`config.mk`:
```
export PLATFORM = ihp-sg13g2
export DESIGN_NAME = axil_reg_bank
export DESIGN_NICKNAME = d
export VERILOG_FILES = /design/src/rtl/dac_pkg.sv /design/src/rtl/axil_reg_bank.sv
export SDC_FILE = /design/constraint.sdc
export NUM_CORES = 1
export LEC_CHECK = 0
export BUFFER_PORTS_ARGS = -buffer_cell sg13g2_buf_2
export CORE_MARGIN = 20
export CORE_UTILIZATION = 51
export CTS_BUF_LIST = sg13g2_buf_2
export CTS_CLUSTER_DIAMETER = 200
export DETAILED_ROUTE_END_ITERATION = 12
export GPL_TIMING_DRIVEN = 0
export HOLD_SLACK_MARGIN = 0.03
export PLACE_DENSITY = 0.8
export SYNTH_ARGS = -nofsm -noshare
export SYNTH_HDL_FRONTEND = slang
export SYNTH_SLANG_ARGS = --single-unit
```
`constraint.sdc`:
```
create_clock -name clk -period 1.4 [get_ports clk]
set_clock_uncertainty 0.05 [all_clocks]
set_input_delay 0 -clock clk [delete_from_list [all_inputs] [get_ports clk]]
set_output_delay 0 -clock clk [all_outputs]
set_load 0.03 [all_outputs]
```
`src/rtl/dac_pkg.sv`:
```
// Shared AXI4-Lite response codes, default register base and decode kinds
// for the control-register slice.
package dac_pkg;

   localparam logic [1:0]  RESP_OKAY         = 2'b00;
   localparam logic [1:0]  RESP_SLVERR       = 2'b10;
   localparam logic [31:0] DEFAULT_BASE_ADDR = 32'h4000_0000;

   typedef enum logic [1:0] {
      KIND_RW       = 2'd0,
      KIND_RO       = 2'd1,
      KIND_UNMAPPED = 2'd2
   } reg_kind_e;

endpackage

```
`src/rtl/axil_reg_bank.sv`:
```
// AXI4-Lite slave exposing NUM_REGS read/write control registers plus one
// read-only status word; write and read channels run independently.
module axil_reg_bank
   import dac_pkg::*;
#(
   parameter int                DATA_W    = 32,
   parameter int                ADDR_W    = 32,
   parameter int                NUM_REGS  = 8,
   parameter logic [ADDR_W-1:0] BASE_ADDR = ADDR_W'(DEFAULT_BASE_ADDR)
) (
   input  logic                         clk,
   input  logic                         rst,
   input  logic [ADDR_W-1:0]            awaddr,
   input  logic                         awvalid,
   output logic                         awready,
   input  logic [DATA_W-1:0]            wdata,
   input  logic [DATA_W/8-1:0]          wstrb,
   input  logic                         wvalid,
   output logic                         wready,
   output logic [1:0]                   bresp,
   output logic                         bvalid,
   input  logic                         bready,
   input  logic [ADDR_W-1:0]            araddr,
   input  logic                         arvalid,
   output logic                         arready,
   output logic [DATA_W-1:0]            rdata,
   output logic [1:0]                   rresp,
   output logic                         rvalid,
   input  logic                         rready,
   output logic [NUM_REGS*DATA_W-1:0]   regs_o,
   output logic [NUM_REGS-1:0]          wr_stb_o,
   input  logic [DATA_W-1:0]            status_i
);

   localparam int STRB_W = DATA_W / 8;
   localparam int IDX_W  = $clog2(NUM_REGS + 1);

   typedef struct packed {
      reg_kind_e        kind;
      logic [IDX_W-1:0] idx;
   } dec_t;

   // Word index relative to BASE_ADDR; the byte offset bits drop out in the shift.
   function automatic dec_t decode(input logic [ADDR_W-1:0] addr);
      logic [ADDR_W-1:0] word;
      dec_t              d;
      word   = (addr - BASE_ADDR) >> 2;
      d.kind = KIND_UNMAPPED;
      d.idx  = '0;
      if (addr >= BASE_ADDR) begin
         if (word < ADDR_W'(NUM_REGS)) begin
            d.kind = KIND_RW;
            d.idx  = IDX_W'(word);
         end else if (word == ADDR_W'(NUM_REGS)) begin
            d.kind = KIND_RO;
            d.idx  = IDX_W'(NUM_REGS);
         end
      end
      return d;
   endfunction

   logic                aw_held_q, aw_held_d;
   logic [ADDR_W-1:0]   aw_addr_q, aw_addr_d;
   logic                w_held_q, w_held_d;
   logic [DATA_W-1:0]   w_data_q, w_data_d;
   logic [STRB_W-1:0]   w_strb_q, w_strb_d;
   logic                bvalid_q, bvalid_d;
   logic [1:0]          bresp_q, bresp_d;
   logic [NUM_REGS-1:0] wr_stb_q, wr_stb_d;
   logic [DATA_W-1:0]   regs_q [NUM_REGS];
   logic [DATA_W-1:0]   regs_d [NUM_REGS];
   logic                rvalid_q, rvalid_d;
   logic [DATA_W-1:0]   rdata_q, rdata_d;
   logic [1:0]          rresp_q, rresp_d;

   dec_t                wr_dec;
   dec_t                rd_dec;
   logic                commit;
   logic [DATA_W-1:0]   rd_word;

   assign awready = ~aw_held_q & ~bvalid_q;
   assign wready  = ~w_held_q & ~bvalid_q;
   assign arready = ~rvalid_q;
   assign bvalid  = bvalid_q;
   assign bresp   = bresp_q;
   assign rvalid  = rvalid_q;
   assign rdata   = rdata_q;
   assign rresp   = rresp_q;
   assign wr_stb_o = wr_stb_q;

   for (genvar g = 0; g < NUM_REGS; g++) begin : g_regs
      assign regs_o[g*DATA_W +: DATA_W] = regs_q[g];
   end

   assign wr_dec = decode(aw_addr_q);
   assign rd_dec = decode(araddr);
   // Commit only once per held pair: bvalid blocks re-commit until the response drains.
   assign commit = aw_held_q & w_held_q & ~bvalid_q;

   always_comb begin
      aw_held_d = aw_held_q;
      aw_addr_d = aw_addr_q;
      w_held_d  = w_held_q;
      w_data_d  = w_data_q;
      w_strb_d  = w_strb_q;
      bvalid_d  = bvalid_q;
      bresp_d   = bresp_q;
      wr_stb_d  = '0;
      regs_d    = regs_q;
      if (awvalid && awready) begin
         aw_held_d = 1'b1;
         aw_addr_d = awaddr;
      end
      if (wvalid && wready) begin
         w_held_d = 1'b1;
         w_data_d = wdata;
         w_strb_d = wstrb;
      end
      if (commit) begin
         bvalid_d = 1'b1;
         bresp_d  = (wr_dec.kind == KIND_RW) ? RESP_OKAY : RESP_SLVERR;
         if (wr_dec.kind == KIND_RW) begin
            for (int i = 0; i < NUM_REGS; i++) begin
               if (wr_dec.idx == IDX_W'(i)) begin
                  wr_stb_d[i] = 1'b1;
                  for (int b = 0; b < STRB_W; b++) begin
                     if (w_strb_q[b]) regs_d[i][b*8 +: 8] = w_data_q[b*8 +: 8];
                  end
               end
            end
         end
      end
      if (bvalid_q && bready) begin
         bvalid_d  = 1'b0;
         aw_held_d = 1'b0;
         w_held_d  = 1'b0;
      end
   end

   // Reads sample regs_q, so a read accepted in a commit cycle sees the old value.
   always_comb begin
      rvalid_d = rvalid_q;
      rdata_d  = rdata_q;
      rresp_d  = rresp_q;
      rd_word  = '0;
      for (int i = 0; i < NUM_REGS; i++) begin
         if (rd_dec.idx == IDX_W'(i)) rd_word = regs_q[i];
      end
      if (arvalid && arready) begin
         rvalid_d = 1'b1;
         unique case (rd_dec.kind)
            KIND_RW: begin
               rdata_d = rd_word;
               rresp_d = RESP_OKAY;
            end
            KIND_RO: begin
               rdata_d = status_i;
               rresp_d = RESP_OKAY;
            end
            default: begin
               rdata_d = '0;
               rresp_d = RESP_SLVERR;
            end
         endcase
      end else if (rvalid_q && rready) begin
         rvalid_d = 1'b0;
      end
   end

   always_ff @(posedge clk) begin
      if (rst) begin
         aw_held_q <= 1'b0;
         aw_addr_q <= '0;
         w_held_q  <= 1'b0;
         w_data_q  <= '0;
         w_strb_q  <= '0;
         bvalid_q  <= 1'b0;
         bresp_q   <= '0;
         wr_stb_q  <= '0;
         rvalid_q  <= 1'b0;
         rdata_q   <= '0;
         rresp_q   <= '0;
         for (int i = 0; i < NUM_REGS; i++) regs_q[i] <= '0;
      end else begin
         aw_held_q <= aw_held_d;
         aw_addr_q <= aw_addr_d;
         w_held_q  <= w_held_d;
         w_data_q  <= w_data_d;
         w_strb_q  <= w_strb_d;
         bvalid_q  <= bvalid_d;
         bresp_q   <= bresp_d;
         wr_stb_q  <= wr_stb_d;
         rvalid_q  <= rvalid_d;
         rdata_q   <= rdata_d;
         rresp_q   <= rresp_d;
         regs_q    <= regs_d;
      end
   end

endmodule

```
# Word-level counts from Yosys, hierarchy flattened
# Cells that the tools add are included.
# Widths: inputs -> output; s select.
# op_classes
addsub,2
magnitude_cmp,4
n_eq_ne,17
muxes,27
bitwise_logic,10
n_reduce_logical,45
# op_table
operator,n
$mux 32,8
$reduce_and 4->1,32
$ge 32x31->1 const B,2
$pmux 32 s2,1
$sub 32x31->32 const B,2
$eq 30x4->1 const B,2
$lt 30x4->1 const B,2
$mux 6,6
$eq 4x3->1 const B,8
$eq 4x2->1 const B,4
$mux 1,10
$eq 4x1->1 const B,2
$logic_not 4->1,2
$not 1->1,6
$logic_and 1x1->1,5
$and 1x1->1,4
$logic_not 2->1,2
$mux 2,2
$reduce_or 2->1,2
$reduce_or 3->1,1
$eq 2x1->1 const B,1
$reduce_bool 2->1,1
# word_totals
register_bits,372
input_bits,139
out_inout_bits,305
wordCells,148

# Longest topological paths before layout
# logic_depth
word_depth,15
ltp_mapped,10
depth_no_buf,6

# Worst setup path before layout
# No wires, ideal clock.
# synth_timing
path_kind,register to register
startpoint,register aw_addr_q[8]
endpoint,"register regs_q, in the netlist regs_o[24]"
setup_ns,0.124
arrival_ns,1.188
required_time_ns,1.226
path_slack_ns,0.038
stages_incl_launch_ff,10
path_buffers,3
period_less_slack_ns,1.362
path_cell_list,dfrbpq_1 nor4_2 nand4_1 buf_2 nor4_2 buf_8 nand2_2 buf_8 mux2_1 nor2b_1
# synth_between
elab_chain_cells,7
elab_cells_between_ends,10
classes_between,add/sub: 1; order compare: 2; eq/ne: 1; mux: 3; reduce/logical: 3
# synth_rtl
item,line_no,source
"start, declared",axil_reg_bank.sv:63,"logic [ADDR_W-1:0] aw_addr_q, aw_addr_d;"
"start signal, assigned",axil_reg_bank.sv:186,aw_addr_q <= aw_addr_d;
branches (longest 4 deep; another with $sub 32x31->32),n/a,
$mux 6 (*),axil_reg_bank.sv:50,if (addr >= BASE_ADDR) begin
$logic_not 4->1 / $logic_not 2->1 (equally long branches),"axil_reg_bank.sv:124, axil_reg_bank.sv:122",
$reduce_and 4->1 (no line) (*),n/a,
"end signal, assigned",axil_reg_bank.sv:196,regs_q <= regs_d;
"end, declared",axil_reg_bank.sv:70,logic [DATA_W-1:0] regs_q [NUM_REGS];
# Mark *: on every way between the ends.
# A chain may end at the register's enable or synchronous reset.

# Worst setup path after layout
# layout_timing
startpoint,register aw_addr_q[20]
endpoint,"register regs_q, in the netlist regs_o[38]"
# layout_between
elab_chain_cells,7
elab_cells_between_ends,10
classes_between,add/sub: 1; order compare: 2; eq/ne: 2; mux: 3; reduce/logical: 2
# layout_rtl
item,line_no
branches (longest 4 deep; another with $sub 32x31->32),n/a
$mux 6 (*),axil_reg_bank.sv:50
$eq 4x1->1 / $logic_not 2->1 (equally long branches),"axil_reg_bank.sv:124, axil_reg_bank.sv:122"
$reduce_and 4->1 (no line) (*),n/a
# Marks and branches as above.

==> flow_metrics.tcl <==
set metrics [dict create \
    p_total_mw 19.41 \
    clkLatencyLatePin_ns 0.55 \
    fin_setup_tns_ns -80.90 \
    worst_pin_slew_ns 0.5799 \
    cp_max_fo 8 \
    place_hpwl_um 92690 \
    post-route-cell-area_mm2 0.04658 \
    synth_area_per_cell_um2 19.16 \
    failed_checks "negative setup slack" \
    die_x_um 300.4 \
    min_period_ns 1.775 \
    htreeDepth 3 \
    ioPinCount 444 \
    antenna_found_initial 0 \
    rr_endpoint "regs_o[38]$_SDFFE_PP0P_" \
    rsz0062_at_grt "yes" \
    numCtsBuffers 55 \
    cp_data_required_time_ns 1.74 \
    clock-root-buffer "buf_2" \
    setup_violations 335 \
    drt_iter0_markers 1762 \
    endpoint "regs_o[38]$_SDFFE_PP0P_" \
    cpLargestDelayFamily "simple AND/OR/NAND/NOR gates" \
    avgRoutedWirePerCell_um 40.25 \
    mostFrequentLayoutCells "540 x buf_2, 368 x tiehi, 360 x dfrbpq_1, 296 x mux2_1, 217 x buf_1" \
    switchingPower_mw 3.638 \
    finalCoreUtilization 0.6965 \
    ys_seq_area_frac 0.5215 \
    nWellTaps 0 \
    ys_dominant_reg_cell "dfrbpq_1" \
    status "finished with violations" \
    slew_violations 0 \
    diodes 0 \
    critPathKind "flop to flop" \
    reg2reg_from "aw_addr_q[20]$_SDFFE_PP0P_" \
    rrSetupSlack_ns -0.37 \
    powerDensity_mw_per_mm2 416.7 \
    num_rows 68 \
    startpoint_type "flop" \
    path_buf_inv 4 \
    drive_above_1_share 0.2553 \
    nNetsFinal 3147 \
    vias 18550 \
    gr-total-overflow 0 \
    area_growth_pct 34.74 \
    track_usage 0.1678 \
    combPwrFrac 0.099 \
    port_buffers 432 \
    critPathMaxStageDelay_ns 0.22 \
    pre_cts_ws_ns -0.7401 \
    initial_utilization 0.5170 \
    vias_per_cell 6.165 \
    yosysUniqueCellTypes 33 \
    clkTransAtPathRegs_ns 0.10 \
    finalHoldViolCount 0 \
    drc 0 \
    slew_headroom 0.7687 \
    max_freq_mhz 563.5 \
    grt_max_degree 9 \
    period_share 1.268 \
    dieArea_mm2 0.09021 \
    placed_area_mm2 0.04212 \
    switching_share 0.1874 \
    max_cap_violations 0 \
    worstPathCellList "nor4_2 -> nand3_1 -> buf_2 -> buf_1 -> nor4_2 -> buf_8 -> nand2_2 -> buf_8 -> mux2_1 -> nor2b_2" \
    synth-seq-cells 368 \
    drt_pass1_iterations 5 \
    p_int_mw 15.77 \
    routed_wl_um 121100 \
    synth_area_mm2 0.03457 \
    cts_tree "built" \
    fillCellCount 2999 \
    grt_pass1_vias 17350 \
    cp_num_cells 10 \
    clkPwrFrac 0.167 \
    p_seq_frac 0.734 \
    syn_inst 1804 \
    ir_drop_mv 12.47 \
    clockBufferDepth 3 \
    die-height_um 300.4 \
    crit_start "aw_addr_q[20]$_SDFFE_PP0P_" \
    holdCritPathClass "input port to flop" \
    worst_slack_ns -0.3747 \
    ys_warn_count 1 \
    arrival_ns 2.11 \
    fanout_violations 0 \
    coreArea_mm2 0.06687 \
    p_leak_nw 1612 \
    cts.sinks 368 \
    reg2reg_depth 10 \
    crit_slowest_cell "dfrbpq_2" \
    gp_congestion 0.5780 \
    ant_nets 0 \
    layout_commonest_cell "buf_2" \
    cp-end-kind "flop" \
    grt_pass1_wl_um 162100 \
]
==> logic make-up (layout without fill, tap and decap cells) <==
| logic type | Yosys count | count (layout) | synth area share |
|---|---|---|---|
| AO/OA/AOI/OAI | 290 | 290 | 0.08499 |
| XOR/XNOR | 1 | 1 | 0.0004199 |
| buffers and inverters | 231 | 1067 | 0.07401 |
| flip-flops | 368 | 368 | 0.5215 |
| multiplexers | 296 | 296 | 0.1554 |
| other | 2 | 370 | 0.0004199 |
| AND/OR/NAND/NOR | 616 | 616 | 0.1632 |
==> how the worst min path moves through the flow <==
| stage | depth (start not counted) | from | endpoint | slack (ns) |
|---|---|---|---|---|
| after floorplan | 2 | awaddr[10] | aw_addr_q[10]$_SDFFE_PP0P_ | 0.06 |
| after global routing | 8 | araddr[5] | rdata[26]$_SDFFE_PP0P_ | 0.03 |
| after CTS | 4 | status_i[11] | rdata[11]$_SDFFE_PP0P_ | 0.04 |
| after detailed placement | 3 | wdata[17] | w_data_q[17]$_SDFFE_PP0P_ | 0.12 |
| final | 8 | araddr[5] | rdata[26]$_SDFFE_PP0P_ | 0.06 |
| after global placement | 3 | awaddr[11] | aw_addr_q[11]$_SDFFE_PP0P_ | 0.12 |
==> power groups by stage <==
stage | clock network, mW | logic (mW) | registers [mW]
4_1_cts | 3.10 | 1.75 | 14.2
6_report | 3.24 | 1.93 | 14.2
3_3_place_gp | 0 | 1.22 | 14.6
3_5_place_dp | 0 | 1.40 | 14.6
5_1_grt | 3.48 | 2.03 | 14.2
2_1_floorplan | 0 | 0.667 | 14.6
==> area by class of cell <==
cell class,count,area [um2],area share
Sequential cell,368,18040,0.3873
Tie cell,370,2685,0.05765
Inverter,29,159.7,0.003428
Multi-Input combinational cell,1203,14280,0.3066
Timing Repair Buffer,782,8439,0.1812
Clock buffer,57,517.1,0.01110
Buffer,199,2455,0.05270
==> metrics by stage <==
stage	instances	hold WS [ns]
5_1_grt	3008	0.03341
4_1_cts	2981	0.03726
2_1_floorplan	2172	0.05576
3_3_place_gp	2604	0.1216
6_report	3008	0.05947
3_5_place_dp	2736	0.1240
==> tightest hold or removal path, cell delays in order <==
cell and delay (ns):
buf_8 0.06, nor2b_1 0.03, buf_2 0.09, buf_8 0.09
a22oi_1 0.09, o21ai_1 0.08, a21oi_1 0.09, a221oi_1 0.06
==> routing by layer <==
metal / wire length [um] / track usage / up-vias
Metal5: 539 / 0.001910 / -
Metal3: 52400 / 0.2588 / 1261
Metal1: - / - / 8482
Metal4: 11810 / 0.02052 / 32
Metal2: 56320 / 0.4069 / 8770
==> cells in the mapped netlist (all sizes together) (11+ instances only) <==
cell type,instances,area [um2]
nor4,21,391.9
nand2,183,1452
inv,29,157.9
nand3,33,299.4
buf,202,2400
a21oi,122,1107
dfrbpq,368,18030
o21ai,51,462.7
a221oi,27,391.9
or2,11,99.79
and2,52,471.7
mux2,296,5371
a22oi,90,976.4
nor2b,272,2471
==> timing repair <==
action / 4_1_cts / 5_1_grt
hold buffers: 188 / 9
cloned: 0 / 0
setup endpoints to repair: 323 / 354
setup buffers: 3 / 22
endpoints found under the hold margin: 110 / 15
gates resized for setup: 61 / 97
pin swaps: 7 / 11
==> state kept, by name (all words and copies together) (netlist names) <==
signal,count
regs_o,256
bvalid,1
rvalid,1
bresp,1
rdata,32
aw_held_q,1
w_strb_q,4
rresp,1
w_held_q,1
wr_stb_o,8
aw_addr_q,30
w_data_q,32
No activity file was read; power rests on OpenSTA's default activity.
